--- config.mk ---
export PLATFORM = ihp-sg13g2
export DESIGN_NAME = mips_multicycle_controller
export DESIGN_NICKNAME = d
export VERILOG_FILES = /design/src/rtl/mips_multicycle_controller.sv
export SDC_FILE = /design/constraint.sdc
export NUM_CORES = 1
export LEC_CHECK = 0
export BUFFER_PORTS_ARGS = -buffer_cell sg13g2_buf_2
export CORE_AREA = 20 20 83 86
export DETAILED_ROUTE_END_ITERATION = 10
export DIE_AREA = 0 0 103 106
export GPL_ROUTABILITY_DRIVEN = 0
export SYNTH_ARGS = -nofsm -noshare
export SYNTH_HDL_FRONTEND = slang
export SYNTH_SLANG_ARGS = --single-unit
--- constraint.sdc ---
create_clock -name clk -period 0.9 [get_ports clk]
set_input_delay 0.135 -clock clk [delete_from_list [all_inputs] [get_ports clk]]
set_output_delay 0.135 -clock clk [all_outputs]
set_load 0.02 [all_outputs]
--- src/rtl/mips_multicycle_controller.sv ---
// Multicycle MIPS control unit: Moore FSM that sequences fetch, decode and execute of lw/sw/R-type/beq/addi/j.
// Optional ORI support is compiled in when MIPS_CTRL_ORI_EN is defined.
module mips_multicycle_controller (
  input  logic       clk,
  input  logic       reset,
  input  logic [5:0] Op,
  input  logic [5:0] Funct,
  input  logic       Zero,
  output logic       IorD,
  output logic       MemWrite,
  output logic       IRWrite,
  output logic       RegDst,
  output logic       MemtoReg,
  output logic       RegWrite,
  output logic       ALUSrcA,
  output logic [1:0] ALUSrcB,
  output logic [2:0] ALUControl,
  output logic [1:0] PCSrc,
  output logic       PCEn,
  output logic       ExtZero,
  output logic [3:0] State
);

  typedef enum logic [3:0] {
    FETCH   = 4'd0,
    DECODE  = 4'd1,
    MEMADR  = 4'd2,
    MEMRD   = 4'd3,
    MEMWB   = 4'd4,
    MEMWR   = 4'd5,
    RTYPEEX = 4'd6,
    ALUWB   = 4'd7,
    BEQEX   = 4'd8,
    ADDIEX  = 4'd9,
    IMMWB   = 4'd10,
    JEX     = 4'd11,
    ORIEX   = 4'd12
  } state_t;

  localparam logic [5:0] OP_LW    = 6'b100011;
  localparam logic [5:0] OP_SW    = 6'b101011;
  localparam logic [5:0] OP_RTYPE = 6'b000000;
  localparam logic [5:0] OP_BEQ   = 6'b000100;
  localparam logic [5:0] OP_ADDI  = 6'b001000;
  localparam logic [5:0] OP_J     = 6'b000010;
  localparam logic [5:0] OP_ORI   = 6'b001101;

  localparam logic [2:0] ALU_ADD = 3'b010;
  localparam logic [2:0] ALU_SUB = 3'b110;
  localparam logic [2:0] ALU_AND = 3'b000;
  localparam logic [2:0] ALU_OR  = 3'b001;
  localparam logic [2:0] ALU_SLT = 3'b111;

  state_t state, state_next;
  logic   pcwrite, branch;

  // NOTE: reset is synchronous, so it only takes effect on a clock edge; state uses <= so every flop updates from pre-edge values.
  always_ff @(posedge clk) begin
    if (reset) state <= FETCH;
    else       state <= state_next;
  end

  // NOTE: every output gets a default before the case, so no path leaves a signal unassigned and no latch is inferred.
  always_comb begin
    state_next = FETCH;
    IorD       = 1'b0;
    MemWrite   = 1'b0;
    IRWrite    = 1'b0;
    RegDst     = 1'b0;
    MemtoReg   = 1'b0;
    RegWrite   = 1'b0;
    ALUSrcA    = 1'b0;
    ALUSrcB    = 2'b00;
    ALUControl = ALU_ADD;
    PCSrc      = 2'b00;
    ExtZero    = 1'b0;
    pcwrite    = 1'b0;
    branch     = 1'b0;

    case (state)
      FETCH: begin
        IRWrite    = 1'b1;
        pcwrite    = 1'b1;
        ALUSrcB    = 2'b01;
        state_next = DECODE;
      end
      DECODE: begin
        ALUSrcB = 2'b11;
        case (Op)
          OP_LW, OP_SW: state_next = MEMADR;
          OP_RTYPE:     state_next = RTYPEEX;
          OP_BEQ:       state_next = BEQEX;
          OP_ADDI:      state_next = ADDIEX;
          OP_J:         state_next = JEX;
`ifdef MIPS_CTRL_ORI_EN
          OP_ORI:       state_next = ORIEX;
`endif
          default:      state_next = FETCH;
        endcase
      end
      MEMADR: begin
        ALUSrcA    = 1'b1;
        ALUSrcB    = 2'b10;
        state_next = (Op == OP_LW) ? MEMRD : MEMWR;
      end
      MEMRD: begin
        IorD       = 1'b1;
        state_next = MEMWB;
      end
      MEMWB: begin
        MemtoReg = 1'b1;
        RegWrite = 1'b1;
      end
      MEMWR: begin
        IorD     = 1'b1;
        MemWrite = 1'b1;
      end
      RTYPEEX: begin
        ALUSrcA = 1'b1;
        case (Funct)
          6'b100000: ALUControl = ALU_ADD;
          6'b100010: ALUControl = ALU_SUB;
          6'b100100: ALUControl = ALU_AND;
          6'b100101: ALUControl = ALU_OR;
          6'b101010: ALUControl = ALU_SLT;
          default:   ALUControl = ALU_ADD;
        endcase
        state_next = ALUWB;
      end
      ALUWB: begin
        RegDst   = 1'b1;
        RegWrite = 1'b1;
      end
      BEQEX: begin
        ALUSrcA    = 1'b1;
        ALUControl = ALU_SUB;
        PCSrc      = 2'b01;
        branch     = 1'b1;
      end
      ADDIEX: begin
        ALUSrcA    = 1'b1;
        ALUSrcB    = 2'b10;
        state_next = IMMWB;
      end
      IMMWB: begin
        RegWrite = 1'b1;
      end
      JEX: begin
        PCSrc   = 2'b10;
        pcwrite = 1'b1;
      end
`ifdef MIPS_CTRL_ORI_EN
      ORIEX: begin
        ALUSrcA    = 1'b1;
        ALUSrcB    = 2'b10;
        ALUControl = ALU_OR;
        ExtZero    = 1'b1;
        state_next = IMMWB;
      end
`endif
      default: state_next = FETCH;
    endcase
  end

  // Branch is taken in the same cycle the ALU compares the operands.
  assign PCEn  = pcwrite | (branch & Zero);
  assign State = state;

endmodule

# ---- After elaboration in Yosys (flattened, before gate mapping)
# Cells that the tools add are included.
dict set report classes {
  n_bitwise 2
  n_reduce_logical 8
  n_mux 16
  n_eq_ne 20
}
# cell count
set op_table {}
lappend op_table {{$eq 6x6->1 const B} 6}
lappend op_table {{$pmux 4 s6} 1}
lappend op_table {{$pmux 4 s5} 1}
lappend op_table {{$eq 4x3->1 const B} 4}
lappend op_table {{$eq 4x4->1 const B} 4}
lappend op_table {{$pmux 3 s4} 1}
lappend op_table {{$mux 1} 9}
lappend op_table {{$eq 4x2->1 const B} 2}
lappend op_table {{$reduce_or 2->1} 4}
lappend op_table {{$eq 6x2->1 const B} 1}
lappend op_table {{$eq 6x3->1 const B} 1}
lappend op_table {{$eq 6x4->1 const B} 1}
lappend op_table {{$logic_not 6->1} 1}
lappend op_table {{$pmux 2 s3} 1}
lappend op_table {{$pmux 3 s2} 1}
lappend op_table {{$eq 4x1->1 const B} 1}
lappend op_table {{$logic_not 4->1} 1}
lappend op_table {{$pmux 2 s2} 1}
lappend op_table {{$reduce_or 4->1} 1}
lappend op_table {{$mux 3} 1}
lappend op_table {{$reduce_or 3->1} 1}
lappend op_table {{$and 1x1->1} 1}
lappend op_table {{$or 1x1->1} 1}
dict set report word_totals {
  register_bits 4
  out_inout_bits 20
  in_bits 15
  word_cells 47
}

# ---- Depth between registers and ports, before layout
dict set report depth {
  ltp_word 4
  ltp_mapped 6
  mapped_depth_nobuf 5
}

# ---- Least setup slack after synthesis
# Ideal clock, no wire load.
dict set report synth_timing {
  path_type {register to output}
  startpoint {register state[3] (netlist: State[3])}
  endpoint {output ALUControl[2]}
  t_arrival_ns 0.932
  path_slack_ns -0.167
  t_required_ns 0.765
  path_buffers 1
  path_stages_with_launch 5
  cell_sequence {dfrbpq_1 buf_4 nand2b_1 nor3_1 nand2b_1}
}
dict set report synth_between {
  elab_chain_cells 2
  word_cells_on_any_way 3
  cone_classes {2 x eq/ne; 1 x mux}
}
# element line_no
set synth_rtl {}
lappend synth_rtl {{start: declaration} 54} ;# state_t state, state_next;
lappend synth_rtl {{start signal: assignment} 60} ;# else state <= state_next;
lappend synth_rtl {{$eq 4x4->1 / $eq 4x3->1 (equally long branches)} 80} ;# case (state)
lappend synth_rtl {{$pmux 3 s2 *} 80}
lappend synth_rtl {{end: declaration} 17} ;# output logic [2:0] ALUControl,
# Mark *: on every way between the ends. The rest lies on a longest branch, timed or not.

# ---- Final worst setup path
dict set report layout_timing {
  startpoint {register state[2] (netlist: State[2])}
  endpoint {output RegWrite}
}
dict set report layout_between {
  elab_chain_cells 3
  word_cells_on_any_way 5
  cone_classes {3 x eq/ne; 1 x mux; 1 x reduce/logical}
}
# element line_no
set layout_rtl {}
lappend layout_rtl {{$eq 4x4->1 / $eq 4x3->1 (equally long branches)} 80}
lappend layout_rtl {{$reduce_or 3->1 (no line) *} --}
lappend layout_rtl {{$mux 1 *} 80}
lappend layout_rtl {{end: declaration} 14} ;# output logic RegWrite,
# Marks and branches as above.

==> metrics <==
status complete, but fails checks; failing checks setup timing; final hold vios 0; period utilisation layout 111%; Max-cap violations 0; Synth cell types 27; peak supply drop 2860 uV; reg2reg setup slack -0.04 ns; Synth Cell Area 938 sq um; CP Launch Point State[2]; CTS Sinks 4; commonest non-fill, non-tap cells in the layout buf_2, buf_1, nor2_1; routed length per placed instance 21.5 um; ant diodes 0; Reg2Reg Depth 6; Root Buffer buf_2; initial antenna violation count 0; max-fanout violation count 0; synthesized flop and latch total 4; Hold/Removal Path Class in2reg; Syn Inst Count 85; first-pass GRT wire length 4740 um; Die ar. 10,900 sq um; CP required 0.76 ns; flip-flop count of the largest register after layout 4; PnR worst setup slack -0.0949 ns; Area growth syn-to-layout 76.8%; DRT Pass-1 Iters 4; TAP cells 0; clock skew 0.00538 ns; DRT iter0 DRCs 27; Setup CP Type reg2out; Design Power 529 uW; Port Buffers 33; RSZ-0062 raised after global routing yes; worst reg2reg path startpoint State[1]; Vias 754; commonest non-fill, non-tap cell in the layout buf_2; TritonCTS buffer count 3; fraction of layout cells with a size suffix above 1 51.0%; Worst-Margin Slew 0.252 ns; r2r endpoint State[3]; hold_buf cts 0; largest net degree at the start of global routing 9; Max Clk Rate 1010 MHz; DRC 0; Setup crit end kind output port; Via-to-Cell Ratio 5.06; register area share after synthesis 20.9%; LEAKAGE 0.140 uW; Rows 16; htree depth 1; pwr dens 319 nW/um^2; Final Max Slew Viols 0; Die Width 103 um; max_slew headroom 89.9%; final setup fails 13; placed wire-length estimate 2540 um; clk slew on worst S/H paths 0.03 ns; post-layout minimum cycle time 0.995 ns; vias in the first global route 764; synth warn 1; I/O pins 35; Core ar. 3770 sq um; critical path arrival 0.86 ns; Clock Latency Late Sink 0.14 ns; Initial Utilization 24.9%; GRT overflow 0; Final #Nets 165; gr usage total 3.94%; crit path capture RegWrite; Post-Place Cell Area 1390 sq um; Max FO, Critical Path 4; Longest Clk Path Bufs 2; Setup crit start kind flip-flop; DRT Wirelength 3200 um; cell area after layout 1660 sq um; syn_area_per_cell 11.0 sq um; Final ANT Viol Nets 0; die height 106 um; TritonCTS clock tree done
-- worst max-delay path: stages, from the launching register on --
cell	delay (ns)
dfrbpq_2	0.18
buf_1	0.07
nand2b_2	0.14
o21ai_1	0.10
a21o_1	0.12
buf_2	0.10
-- power by group --
group	switching, uW	internal, uW
logic	82.5	71.6
registers	4.10	249
clock network	44.5	77.4
total	131	398
-- metal layers --
metal,track usage (%),up-vias,wire length (um)
Metal5,0,-,0
Metal4,0,0,63
Metal3,6.25,15,1410
Metal2,10.1,329,1730
Metal1,-,410,-
-- cell families (layout without fill, tap and decap cells) --
group                  count (synthesis)  in the layout  synth area share (%)
AO/OA/AOI/OAI                         18             18                  18.6
XOR/XNOR                               3              3                  4.64
buffers and inverters                 11             72                  8.12
flip-flops                             4              4                  20.9
other                                  2              5                  1.55
AND/OR/NAND/NOR                       47             47                  46.2
-- through the flow --
step                      cells  setup slack [ns]  util [%]  hold WS (ns)   TNS, ns
final                       149           -0.0949      43.9         0.283    -0.622
after global routing        149            -0.158      43.9         0.312     -1.70
after CTS                   147            -0.124      40.6         0.254    -0.839
after detailed placement    138           -0.0721      36.9         0.395    -0.128
after global placement      138           -0.0233      36.9         0.385   -0.0465
after floorplan              88          -0.00674         -         0.262  -0.00674
-- what timing repair did --
action | CTS | global route
pin swaps | 5 | 10
resized for setup | 14 | 23
setup buffers | 6 | 2
setup endpoints to repair | 15 | 19
-- layout make-up --
type,count,area (sq um)
flip-flops and latches,4,203
fillers,253,2120
inverters,6,34.5
tie cells,5,36.3
repair buffers,62,608
multi-input cells,68,742
clock buffers,4,34.5
-- cell usage after synthesis --
library cell  count  area, sq um
nor2_1           13         94.3
a21oi_1           9         81.6
nor3_1            7         63.5
inv_1             6         32.7
nand2b_1          6         54.4
o21ai_1           6         54.4
nand2_1           5         36.3
buf_1             4         29.0
dfrbpq_1          4          196
nor2b_1           4         36.3
and2_1            2         18.1
nand4_1           2         21.8
or3_1             2         25.4
xnor2_1           2         29.0
a21o_1            1         12.7
a21oi_2           1         14.5
a22oi_1           1         10.8
and3_1            1         12.7
buf_4             1         14.5
nand2b_2          1         14.5
nand3_1           1         9.07
nor4_1            1         10.9
nor4_2            1         21.8
or4_1             1         14.5
tiehi             1         7.26
tielo             1         7.26
xor2_1            1         14.5
-- worst min-delay path by stage --
stage                     depth (start not counted)        to   from
after floorplan                                   3  State[2]  Op[3]
after global placement                            4  State[1]  reset
after detailed placement                          4  State[1]  reset
after CTS                                         4  State[1]  reset
after global routing                              4  State[3]  reset
final                                             4  State[0]  reset
(Power assumes the default switching activity.)
